[src/rtl/bcd_pkg.sv]
// Shared BCD constants, FSM state type and digit helper for the BCD
// adder/subtractor datapath.
package bcd_pkg;

  localparam int         BCD_W    = 4;
  localparam logic [3:0] BCD_MAX  = 4'd9;
  localparam logic [4:0] BCD_BASE = 5'd10;

  typedef enum logic [1:0] {
    IDLE = 2'd0,
    RUN  = 2'd1,
    DONE = 2'd2
  } state_e;

  function automatic logic bcd_digit_valid(input logic [3:0] d);
    return (d <= BCD_MAX);
  endfunction

endpackage

[src/rtl/bcd_subtractor_serial_if.sv]
// Start/busy/done handshake and operand/result bus of the serial BCD subtractor.
interface bcd_subtractor_serial_if #(
  parameter int NDIG = 4
);
  logic              start;
  logic [4*NDIG-1:0] a;
  logic [4*NDIG-1:0] b;
  logic              bin;
  logic              busy;
  logic              done;
  logic [4*NDIG-1:0] diff;
  logic              bout;
  logic              err;

  modport master (output start, a, b, bin, input busy, done, diff, bout, err);
  modport slave  (input start, a, b, bin, output busy, done, diff, bout, err);
endinterface

[src/rtl/bcd_digit_sub.sv]
// One-digit BCD subtractor cell: d = a - b - bin, corrected by +10 on borrow.
module bcd_digit_sub
  import bcd_pkg::*;
(
  input  logic [3:0] a_i,
  input  logic [3:0] b_i,
  input  logic       bin_i,
  output logic [3:0] d_o,
  output logic       bout_o
);

  logic [4:0] t_s;

  // Five-bit difference; bit 4 set means the result went negative.
  always_comb begin
    t_s = {1'b0, a_i} - {1'b0, b_i} - {4'd0, bin_i};
    if (t_s[4]) begin
      d_o    = t_s[3:0] + BCD_BASE[3:0];
      bout_o = 1'b1;
    end else begin
      d_o    = t_s[3:0];
      bout_o = 1'b0;
    end
  end

endmodule

[src/rtl/bcd_subtractor_serial.sv]
// Digit-serial BCD subtractor: A - B - bin, one digit per clock, LSD first.
// Negative results come back in ten's-complement form with bout set.
module bcd_subtractor_serial
  import bcd_pkg::*;
#(
  parameter int NDIG = 4
) (
  input  logic                    clk,
  input  logic                    rst,
  bcd_subtractor_serial_if.slave  bus
);

  localparam int                W        = BCD_W * NDIG;
  localparam int                IDX_W    = (NDIG > 1) ? $clog2(NDIG) : 1;
  localparam logic [IDX_W-1:0]  LAST_IDX = IDX_W'(NDIG - 1);

  state_e           state_q, state_d;
  logic [IDX_W-1:0] idx_q, idx_d;
  logic [W-1:0]     a_q, a_d, b_q, b_d, diff_q, diff_d;
  logic             borrow_q, borrow_d;
  logic             bout_q, bout_d;
  logic             err_q, err_d;
  logic             busy_q, busy_d;
  logic             done_q, done_d;

  logic             any_bad_s;
  logic [3:0]       dig_a_s, dig_b_s, dig_d_s;
  logic             dig_bout_s;

  // Flag any non-BCD digit on the incoming operands.
  always_comb begin
    any_bad_s = 1'b0;
    for (int i = 0; i < NDIG; i++) begin
      any_bad_s = any_bad_s
                | ~bcd_digit_valid(bus.a[BCD_W*i +: BCD_W])
                | ~bcd_digit_valid(bus.b[BCD_W*i +: BCD_W]);
    end
  end

  assign dig_a_s = a_q[BCD_W*idx_q +: BCD_W];
  assign dig_b_s = b_q[BCD_W*idx_q +: BCD_W];

  bcd_digit_sub u_digit (
    .a_i    (dig_a_s),
    .b_i    (dig_b_s),
    .bin_i  (borrow_q),
    .d_o    (dig_d_s),
    .bout_o (dig_bout_s)
  );

  // Next-state and datapath update.
  always_comb begin
    state_d  = state_q;
    idx_d    = idx_q;
    a_d      = a_q;
    b_d      = b_q;
    diff_d   = diff_q;
    borrow_d = borrow_q;
    bout_d   = bout_q;
    err_d    = err_q;
    case (state_q)
      IDLE: begin
        if (bus.start) begin
          a_d    = bus.a;
          b_d    = bus.b;
          diff_d = '0;
          idx_d  = '0;
          bout_d = 1'b0;
          if (any_bad_s) begin
            err_d    = 1'b1;
            borrow_d = 1'b0;
            state_d  = DONE;
          end else begin
            err_d    = 1'b0;
            borrow_d = bus.bin;
            state_d  = RUN;
          end
        end else begin
          state_d = IDLE;
        end
      end
      RUN: begin
        diff_d[BCD_W*idx_q +: BCD_W] = dig_d_s;
        borrow_d                     = dig_bout_s;
        if (idx_q == LAST_IDX) begin
          bout_d  = dig_bout_s;
          idx_d   = '0;
          state_d = DONE;
        end else begin
          idx_d   = idx_q + 1'b1;
          state_d = RUN;
        end
      end
      DONE: begin
        state_d = IDLE;
      end
      default: begin
        state_d = IDLE;
      end
    endcase
    busy_d = (state_d == RUN);
    done_d = (state_d == DONE);
  end

  // State and output registers.
  always_ff @(posedge clk) begin
    if (rst) begin
      state_q  <= IDLE;
      idx_q    <= '0;
      a_q      <= '0;
      b_q      <= '0;
      diff_q   <= '0;
      borrow_q <= 1'b0;
      bout_q   <= 1'b0;
      err_q    <= 1'b0;
      busy_q   <= 1'b0;
      done_q   <= 1'b0;
    end else begin
      state_q  <= state_d;
      idx_q    <= idx_d;
      a_q      <= a_d;
      b_q      <= b_d;
      diff_q   <= diff_d;
      borrow_q <= borrow_d;
      bout_q   <= bout_d;
      err_q    <= err_d;
      busy_q   <= busy_d;
      done_q   <= done_d;
    end
  end

  assign bus.busy = busy_q;
  assign bus.done = done_q;
  assign bus.diff = diff_q;
  assign bus.bout = bout_q;
  assign bus.err  = err_q;

endmodule

[src/flat_wrapper.sv]
// flat-port wrapper written by rule: the top's interface ports become plain ports
module bcd_subtractor_serial_flat import bcd_pkg::*;
#(
  parameter int NDIG = 4
)
  (clk, rst, bus_start, bus_a, bus_b, bus_bin, bus_busy, bus_done, bus_diff, bus_bout, bus_err);
  bcd_subtractor_serial_if #(.NDIG(NDIG)) bus_i ();
  input  logic clk;
  input  logic rst;
  input wire logic [$bits(bus_i.start)-1:0] bus_start;
  input wire logic [$bits(bus_i.a)-1:0] bus_a;
  input wire logic [$bits(bus_i.b)-1:0] bus_b;
  input wire logic [$bits(bus_i.bin)-1:0] bus_bin;
  output wire logic [$bits(bus_i.busy)-1:0] bus_busy;
  output wire logic [$bits(bus_i.done)-1:0] bus_done;
  output wire logic [$bits(bus_i.diff)-1:0] bus_diff;
  output wire logic [$bits(bus_i.bout)-1:0] bus_bout;
  output wire logic [$bits(bus_i.err)-1:0] bus_err;
  assign bus_i.start = bus_start;
  assign bus_i.a = bus_a;
  assign bus_i.b = bus_b;
  assign bus_i.bin = bus_bin;
  assign bus_busy = bus_i.busy;
  assign bus_done = bus_i.done;
  assign bus_diff = bus_i.diff;
  assign bus_bout = bus_i.bout;
  assign bus_err = bus_i.err;
  bcd_subtractor_serial #(.NDIG(NDIG)) u_core (.clk(clk), .rst(rst), .bus(bus_i));
endmodule
[config.mk]
export PLATFORM = asap7
export DESIGN_NAME = bcd_subtractor_serial_flat
export DESIGN_NICKNAME = d
export VERILOG_FILES = /design/src/rtl/bcd_pkg.sv /design/src/rtl/bcd_subtractor_serial_if.sv /design/src/rtl/bcd_digit_sub.sv /design/src/rtl/bcd_subtractor_serial.sv /design/src/flat_wrapper.sv
export SDC_FILE = /design/constraint.sdc
export NUM_CORES = 1
export LEC_CHECK = 0
export BUFFER_PORTS_ARGS = -buffer_cell BUFx3_ASAP7_75t_R
export CAP_MARGIN = 20
export CORE_MARGIN = 2
export CORE_UTILIZATION = 40
export CORNER = BC
export DETAILED_ROUTE_END_ITERATION = 16
export GPL_TIMING_DRIVEN = 1
export PLACE_DENSITY_LB_ADDON = 0.25
export SYNTH_ARGS = -nofsm -noshare
export SYNTH_HDL_FRONTEND = slang
export SYNTH_HIERARCHICAL = 1
export SYNTH_MINIMUM_KEEP_SIZE = 0
export SYNTH_SLANG_ARGS = --single-unit
[constraint.sdc]
# times in ps, capacitances in fF
create_clock -name clk -period 520 [get_ports clk]
set_clock_uncertainty 20 [all_clocks]
set_input_delay 78 -clock clk [delete_from_list [all_inputs] [get_ports clk]]
set_output_delay 78 -clock clk [all_outputs]
set_load 1 [all_outputs]
==> flow_metrics.tcl, run 1 <==
set metrics [dict create \
    status "completed" \
    wl_per_cell_microns 1.91 \
    start_kind "flop" \
    clkTransAtPathRegs_ps 37 \
    drt_iter0_markers 98 \
    final_max_slew_viol_count 0 \
    internal-power_uw 229 \
    fmax_mhz 2200 \
    nets 421 \
    first_global_vias 2818 \
    cts_made_buffers 5 \
    synth_cell_types 35 \
    grt_setup_unrepaired "no" \
    synth_area_per_cell_sq_um 0.125 \
    fp.coreArea_sq_um 103 \
    synth.yosys.seq_area_share 0.369 \
    clockBufferDepth 2 \
    antenna_cells 0 \
    whs_endpoint "u_core/bus.diff[8]$_SDFFE_PP0P_" \
    port_buffers 55 \
    grt_pass1_wl_microns 1430 \
    die-height_microns 14.4 \
    worstSetupPathType "reg -> reg" \
    synth_flop_cell "DFFHQNx1" \
    drtPass1Iterations 4 \
    critPathMaxFanout 26 \
    cts_sinks 55 \
    worst_setup_path_end_kind "flop" \
    required_ps 532 \
    cts_tree "done" \
    drive_above_1_share 0.401 \
    vias 3058 \
    rr_startpoint "u_core/idx_q[0]$_SDFFE_PP0P_" \
    syn_nets 386 \
    r2r_setup_slack_ps 66 \
    wl_m4_microns 71 \
    p_sw_uw 99.7 \
    place.gp.congestion 0.541 \
    wirelength_microns 877 \
    netlist_top_cells_count "DFFHQNx1 (55), NAND2x1 (49), OA211x2 (43), INVx1 (39)" \
    antenna_left 0 \
    htree_levels 2 \
    ir_worst_vdd_uv 1540 \
    fp.dieW_microns 14.4 \
    io_pins 56 \
    track_usage 0.0515 \
    setup_viol 0 \
    synth_top_area_cell "DFFHQNx1" \
    fillCellCount 552 \
    max_slew.worst_pin.slew_ps 201 \
    min_path_cells 2 \
    synth_area_sq_um 43.4 \
    holdBufCountCts 0 \
    post-cts-setup-buffers 0 \
    synth.most_common_cell "DFFHQNx1" \
    cts_root_buffer "BUFx2" \
    syn2layout_area_growth_pct 11.6 \
    worstRegToRegCells 12 \
    yosysTopAreaCellShare 0.369 \
    p_comb_frac 0.246 \
    cts_resized 0 \
    dp_hpwl_microns 660 \
    initial_core_util 0.421 \
    period_share 0.873 \
    hold_path.class "reg -> reg" \
    ys_ff_latch 55 \
    final.min_clock_period_ps 454 \
    synth_warnings 34 \
    ys_top_cells_by_area "DFFHQNx1 (37%), OA211x2 (12%), NAND2x1 (9.9%)" \
    p_clk_frac 0.222 \
    async_reset_ff_frac 0 \
    drv_cap 0 \
    cp.arrival_ps 466 \
    reg2reg_to "u_core/bus.diff[10]$_SDFFE_PP0P_" \
    fin_util 0.470 \
    hold_viol_final 0 \
    synthCells 348 \
    drc 0 \
    hold_start "u_core/bus.diff[8]$_SDFFE_PP0P_" \
    startpoint "u_core/idx_q[0]$_SDFFE_PP0P_" \
    rows 37 \
    grt-ovfl-total 0 \
    die_area_sq_um 208 \
    p_seq_frac 0.532 \
    wl_m2_microns 337 \
    relSlewSlack 0.371 \
    viasPerCell 6.68 \
    p_per_area_mw_per_mm2 6780 \
    grt_max_degree 58 \
    m3_length_microns 427 \
    setup_tns_ps 0 \
    worstSkewPairLatency_ps 44 \
    p_leak_nw 31.4 \
    switching_share 0.303 \
]
-- through the flow --
step / hold slack, ps / power [mW] / setup WS [ps] / cell area (sq um) / cells
2_1_floorplan: 23.5 / 0.249 / 144 / 43.4 / 348
3_3_place_gp: 24.7 / 0.261 / 68.9 / 47.8 / 450
3_5_place_dp: 24.9 / 0.262 / 63.3 / 47.8 / 450
4_1_cts: 27.1 / 0.330 / 64.8 / 48.5 / 458
5_1_grt: 26.6 / 0.338 / 46.8 / 48.5 / 458
6_report: 26.8 / 0.329 / 65.9 / 48.5 / 458
-- cells by family after synthesis --
logic type / after synthesis / share of synthesized area
DFF: 55 / 0.369
xor gates and xnor gates: 2 / 0.00806
buffers and inverters: 72 / 0.109
AOI/OAI and AO/OA: 107 / 0.273
adders and majority gates: 5 / 0.0185
and+or+nand+nor: 107 / 0.222
-- state kept, by name, indices dropped and copies added, names as in the netlist --
register / flops
u_core/bus.bout: 1
u_core/borrow_q: 1
u_core/bus.diff: 16
u_core/idx_q: 2
u_core/a_q: 16
u_core/state_q: 2
u_core/b_q: 16
u_core/bus.err: 1
-- cell type report --
type	count	area (sq um)	share of cell area
multi-input combinational	221	22.6	0.467
sequential	55	16.0	0.331
clock inverter	1	0.117	0.00241
inverter	43	2.03	0.0418
clock buffer	7	0.510	0.0105
timing repair buffer	57	4.99	0.103
tap	74	2.16	0.0445
-- power by group through the flow --
stage                     Combinational, mW  Clock, mW  Sequential, mW
final                                0.0808     0.0729           0.175
after global routing                 0.0852     0.0774           0.176
after CTS                            0.0811     0.0735           0.175
after detailed placement             0.0808          0           0.181
after global placement               0.0805          0           0.181
after floorplan                      0.0696          0           0.179
-- cell usage in the layout, fill, tap and decap left out --
cell	Yosys	routed
OR2x2	16	16
BUFx3	3	57
XNOR2x1	2	2
OA21x2	14	14
DFFHQNx1	55	55
BUFx2	19	7
AO32x1	3	3
OA22x2	1	1
AND3x1	4	4
FAx1	2	2
INVx4	1	1
AOI211x1	1	1
OR4x2	1	1
NOR2x1	2	2
AND2x4	1	1
INVx2	1	1
AND4x1	5	5
AND2x2	5	5
INVx1	39	39
NAND2x1	49	49
OA211x2	43	43
INVx6	0	1
AO22x1	1	1
AOI21x1	18	18
OAI21x1	8	8
MAJx2	3	3
OR3x1	19	19
INVx3	1	1
OR5x1	2	2
OR3x2	1	1
OR4x1	2	2
AO21x1	18	18
INVx5	1	1
-- worst max path at each step --
stage / slack, ps / cells after the start / end
after CTS: 65 / 12 / u_core/bus.diff[15]$_SDFFE_PP0P_
after global placement: 69 / 12 / u_core/bus.diff[15]$_SDFFE_PP0P_
after detailed placement: 63 / 12 / u_core/bus.diff[15]$_SDFFE_PP0P_
after global routing: 47 / 12 / u_core/bus.diff[6]$_SDFFE_PP0P_
after floorplan: 144 / 15 / u_core/bus.diff[3]$_SDFFE_PP0P_
final: 66 / 12 / u_core/bus.diff[10]$_SDFFE_PP0P_
-- critical path, stage by stage, from the launching register on --
cell	delay, ps
DFFHQNx1	53
BUFx3	35
NAND2x1	8
OA211x2	26
AO21x1	20
FAx1	24
FAx1	142
INVx1	29
AND4x1	25
OR5x1	15
OA21x2	22
NAND2x1	9
AOI21x1	10
-- metal layers --
metal	vias to the layer above	GRT usage	share of wire
M7	-	0	0
M6	0	0	0
M5	0	0.0177	0.047
M4	37	0.0214	0.081
M3	138	0.0998	0.49
M2	1641	0.112	0.38
M1	1242	-	-
Power figures use the tool's default switching activity.
==> run 2: changes to the inputs <==
- CELL_PAD_IN_SITES_DETAIL_PLACEMENT: not set -> 0
- CELL_PAD_IN_SITES_GLOBAL_PLACEMENT: not set -> 1
- HOLD_SLACK_MARGIN: not set -> 5.0
==> flow_metrics.tcl, run 2 (synthesis results as in run 1) <==
set metrics [dict create \
    setup_viol 0 \
    fmax_mhz 2090 \
    fin_util 0.473 \
    worstRegToRegCells 13 \
    post-cts-setup-buffers 0 \
    first_global_vias 2801 \
    p_leak_nw 31.8 \
    setup_tns_ps 0 \
    grt_pass1_wl_microns 1390 \
    whs_ps 26.8 \
    nets 421 \
    syn2layout_area_growth_pct 12.4 \
    clkTransAtPathRegs_ps 39 \
    max_slew.worst_pin.slew_ps 197 \
    r2r_setup_slack_ps 41 \
    final.min_clock_period_ps 479 \
    wirelength_microns 876 \
    antenna_left 0 \
    min_path_cells 2 \
    hold_viol_final 0 \
    register_area_sq_um 16.0 \
    drt_iter0_markers 101 \
    clockBufferDepth 2 \
    internal-power_uw 251 \
    drtPass1Iterations 3 \
    reg2reg_to "u_core/bus.diff[6]$_SDFFE_PP0P_" \
    worst_setup_path_end_kind "flop" \
    crit_buf_inv 4 \
    rr_startpoint "u_core/idx_q[0]$_SDFFE_PP0P_" \
    port_buffers 55 \
    worstSetupPathType "reg -> reg" \
    critPathMaxFanout 31 \
    p_comb_frac 0.230 \
    whs_endpoint "u_core/bus.diff[4]$_SDFFE_PP0P_" \
    hold_start "u_core/bus.diff[4]$_SDFFE_PP0P_" \
    required_ps 532 \
    ir_worst_vdd_uv 1930 \
    cts_resized 0 \
    hold_path.class "reg -> reg" \
    wl_per_cell_microns 1.91 \
    track_usage 0.0501 \
    die_area_sq_um 208 \
    switching_share 0.290 \
    fp.coreArea_sq_um 103 \
    drive_above_1_share 0.401 \
    vias 3041 \
    grt_setup_unrepaired "no" \
    final_common_cell "BUFx3" \
    antenna_cells 0 \
    final_max_slew_viol_count 0 \
    cts_tree "done" \
    initial_core_util 0.421 \
    path_delay_family "adder cells" \
    start_kind "flop" \
    final_area_sq_um 48.8 \
    p_per_area_mw_per_mm2 7230 \
    dp_slack_ps 43.9 \
    rows 37 \
    die-height_microns 14.4 \
    htree_levels 2 \
    fp.dieW_microns 14.4 \
    p_seq_frac 0.496 \
    multi_input_area_sq_um 22.6 \
    cts_root_buffer "BUFx2" \
    timing.critical_path.mode_cell "INVx1" \
    crit_slowest_cell "FAx1" \
    p_sw_uw 102 \
    p_clk_frac 0.274 \
    grt-ovfl-total 0 \
    relSlewSlack 0.385 \
    viasPerCell 6.64 \
    dp_cells 450 \
    dp_hpwl_microns 660 \
    holdBufCountCts 0 \
    io_pins 56 \
    cp.arrival_ps 491 \
    cts_sinks 55 \
    setup_ws_ps 41.5 \
    cts_made_buffers 5 \
    stdcell_count 458 \
    worstSkewPairLatency_ps 45 \
    fillCellCount 590 \
    status "completed" \
    place.gp.congestion 0.533 \
    drv_cap 0 \
    p_total_uw 353 \
    post_dp_cell_area_sq_um 47.8 \
    drc 0 \
    slowest_delay_ps 140 \
    grt_max_degree 58 \
    path_cells "BUFx3 > INVx1 > OAI21x1 > AO21x1 > INVx1 > FAx1 > FAx1 > INVx1 > AND4x1 > OR5x1 > OA21x2 > NAND2x1 > AOI21x1" \
    mostFrequentLayoutCells "BUFx3 (57), DFFHQNx1 (55), NAND2x1 (49)" \
    period_share 0.920 \
]
-- run 2: power by group through the flow --
stage | combinational (mW) | sequential [mW] | clock, mW
5_1_grt | 0.0849 | 0.176 | 0.102
3_3_place_gp | 0.0805 | 0.181 | 0
3_5_place_dp | 0.0808 | 0.181 | 0
4_1_cts | 0.0810 | 0.175 | 0.0976
6_report | 0.0811 | 0.175 | 0.0968
2_1_floorplan | 0.0696 | 0.179 | 0
-- run 2: worst max path at each step --
| stage | from | end | slack (ps) | cells past startpoint |
|---|---|---|---|---|
| 6_report | u_core/idx_q[0]$_SDFFE_PP0P_ | u_core/bus.diff[6]$_SDFFE_PP0P_ | 41 | 13 |
| 2_1_floorplan | u_core/idx_q[0]$_SDFFE_PP0P_ | u_core/bus.diff[3]$_SDFFE_PP0P_ | 144 | 15 |
| 5_1_grt | u_core/idx_q[0]$_SDFFE_PP0P_ | u_core/bus.diff[6]$_SDFFE_PP0P_ | 19 | 13 |
| 3_3_place_gp | u_core/idx_q[0]$_SDFFE_PP0P_ | u_core/bus.diff[15]$_SDFFE_PP0P_ | 47 | 13 |
| 4_1_cts | u_core/idx_q[0]$_SDFFE_PP0P_ | u_core/bus.diff[14]$_SDFFE_PP0P_ | 43 | 13 |
| 3_5_place_dp | u_core/idx_q[0]$_SDFFE_PP0P_ | u_core/bus.diff[15]$_SDFFE_PP0P_ | 44 | 13 |
-- run 2: area by class of cell --
cell class                 count  share of cell area
clock buffer                   7              0.0170
clock inverter                 1             0.00239
inverter                      43              0.0415
multi-input combinational    221               0.464
sequential                    55               0.329
tap                           74              0.0442
timing repair buffer          57               0.102
-- run 2: metal layers --
layer  GRT usage  routed length, microns  part of all wire  vias to the layer above
M1             -                       -                 -                     1242
M5        0.0153                      35             0.040                        0
M7             0                       0                 0                        -
M4        0.0214                      59             0.067                       38
M6             0                       0                 0                        0
M2         0.110                     361              0.41                     1643
M3        0.0974                     420              0.48                      118
-- run 2: tightest hold or removal path, stage by stage, from the launching register on --
cell and delay (ps):
DFFHQNx1 41, OR3x1 13, AOI21x1 6
==> run 3: changes to the inputs <==
- SYNTH_HIERARCHICAL: 1 -> not set
- SYNTH_MINIMUM_KEEP_SIZE: 0 -> not set
==> flow_metrics.tcl, run 3 <==
set metrics [dict create \
    grt-ovfl-total 0 \
    post_dp_cell_area_sq_um 49.6 \
    synthCells 345 \
    ir_worst_vdd_uv 2550 \
    wirelength_microns 951 \
    drv_cap 0 \
    period_share 0.870 \
    ys_top_cells_by_area "DFFHQNx1 (36%), OA211x2 (12%), NAND2x1 (7.1%)" \
    register_area_sq_um 16.0 \
    synth_area_sq_um 44.5 \
    cp.arrival_ps 466 \
    final_area_sq_um 50.5 \
    fp.coreArea_sq_um 107 \
    dp_hpwl_microns 725 \
    htree_levels 2 \
    syn_nets 383 \
    fmax_mhz 2210 \
    syn2layout_area_growth_pct 13.3 \
    port_buffers 55 \
    p_total_uw 351 \
    hold_path.class "in -> reg" \
    worstSetupPathType "reg -> reg" \
    antenna_cells 0 \
    required_ps 534 \
    p_leak_nw 32.5 \
    netlist_top_cells_count "DFFHQNx1 (55), OA211x2 (47), NAND2x1 (36), INVx1 (35), OA21x2 (28)" \
    cts_made_buffers 5 \
    yosysTopAreaCellShare 0.360 \
    async_reset_ff_frac 0 \
    antenna_left 0 \
    drt_iter0_markers 60 \
    cts_resized 0 \
    critPathMaxFanout 13 \
    wl_per_cell_microns 2.06 \
    fillCellCount 590 \
    synth.most_common_cell "DFFHQNx1" \
    ys_ff_latch 55 \
    hold_viol_final 0 \
    grt_setup_unrepaired "no" \
    nets 424 \
    setup_tns_ps 0 \
    rows 38 \
    p_per_area_mw_per_mm2 6970 \
    cts_root_buffer "BUFx2" \
    grt_max_degree 70 \
    final.min_clock_period_ps 452 \
    final_common_cell "BUFx3" \
    die-height_microns 14.6 \
    final_max_slew_viol_count 0 \
    cts_tree "done" \
    synth_flop_cell "DFFHQNx1" \
    die_area_sq_um 212 \
    synth_top_area_cell "DFFHQNx1" \
    post-cts-setup-buffers 0 \
    worst_setup_path_end_kind "flop" \
    io_pins 56 \
    clkTransAtPathRegs_ps 36 \
    relSlewSlack 0.282 \
    fp.dieW_microns 14.6 \
    clockBufferDepth 2 \
    initial_core_util 0.414 \
    holdBufCountCts 0 \
    multi_input_area_sq_um 24.6 \
    track_usage 0.0544 \
    status "completed" \
    drtPass1Iterations 4 \
    place.gp.congestion 0.545 \
    synth_warnings 1 \
    viasPerCell 6.87 \
    grt_pass1_wl_microns 1510 \
    max_slew.worst_pin.slew_ps 230 \
    drc 0 \
    drive_above_1_share 0.464 \
    mostFrequentLayoutCells "BUFx3 (57), DFFHQNx1 (55), OA211x2 (47)" \
    setup_viol 0 \
    synth_area_per_cell_sq_um 0.129 \
    cts_sinks 55 \
    synth.yosys.seq_area_share 0.360 \
    start_kind "flop" \
    vias 3173 \
    worstSkewPairLatency_ps 44 \
    first_global_vias 2915 \
    synth_cell_types 29 \
]
[run 3: per-layer routing]
layer	vias up	wire length [microns]	track usage
M7	-	0	0
M6	0	0	0
M5	0	29	0.0139
M4	35	75	0.0225
M3	128	423	0.0973
M2	1728	422	0.132
M1	1282	-	-
[run 3: kinds of logic after synthesis]
family / after synthesis / share of synthesized area
adders and majority gates: 2 / 0.00917
and+or+nand+nor: 113 / 0.225
AOI/OAI and AO/OA: 115 / 0.318
buffers and inverters: 60 / 0.0878
DFF: 55 / 0.360
[run 3: through the flow]
stage                     hold WS [ps]  utilization  worst slack (ps)  cells
after global routing              26.4        0.469              50.8    462
after global placement            31.3        0.461              82.1    455
after floorplan                   30.1            -               153    345
after CTS                         28.4        0.469              72.1    462
after detailed placement          31.5        0.461              73.5    455
final                             29.8        0.469              67.8    462
[run 3: critical path, cell delays in order (launching register included)]
cell and delay (ps):
DFFHQNx1 57, BUFx3 29, INVx3 17, OA211x2 32
AO21x1 19, FAx1 16, INVx1 14, FAx1 95
NOR2x1 37, AO33x2 40, OR4x1 28, NAND2x1 14
OA211x2 22
[run 3: report_power, final]
group / internal (mW) / total [mW] / switching (mW)
sequential: 0.169 / 0.176 / 0.00663
combinational: 0.0436 / 0.0845 / 0.0409
clock: 0.0401 / 0.0912 / 0.0511
[run 3: cell type report]
cell class	count	area share
clock inverter	1	0.00144
sequential	55	0.318
clock buffer	6	0.0159
tap	76	0.0439
timing repair buffer	57	0.0988
inverter	37	0.0347
multi-input combinational	230	0.487
[run 3: path summary, 6_finish.rpt]
check	startpoint	to	slack [ps]	cells past startpoint
max	u_core.idx_q[1]$_SDFFE_PP0P_	u_core.bus.diff[14]$_SDFFE_PP0P_	68	12
min	bus_a[8]	u_core.a_q[8]$_SDFFE_PP0P_	30	2
max reg2reg	u_core.idx_q[1]$_SDFFE_PP0P_	u_core.bus.diff[14]$_SDFFE_PP0P_	68	12
min reg2reg	u_core.b_q[5]$_SDFFE_PP0P_	u_core.b_q[5]$_SDFFE_PP0P_	34	2
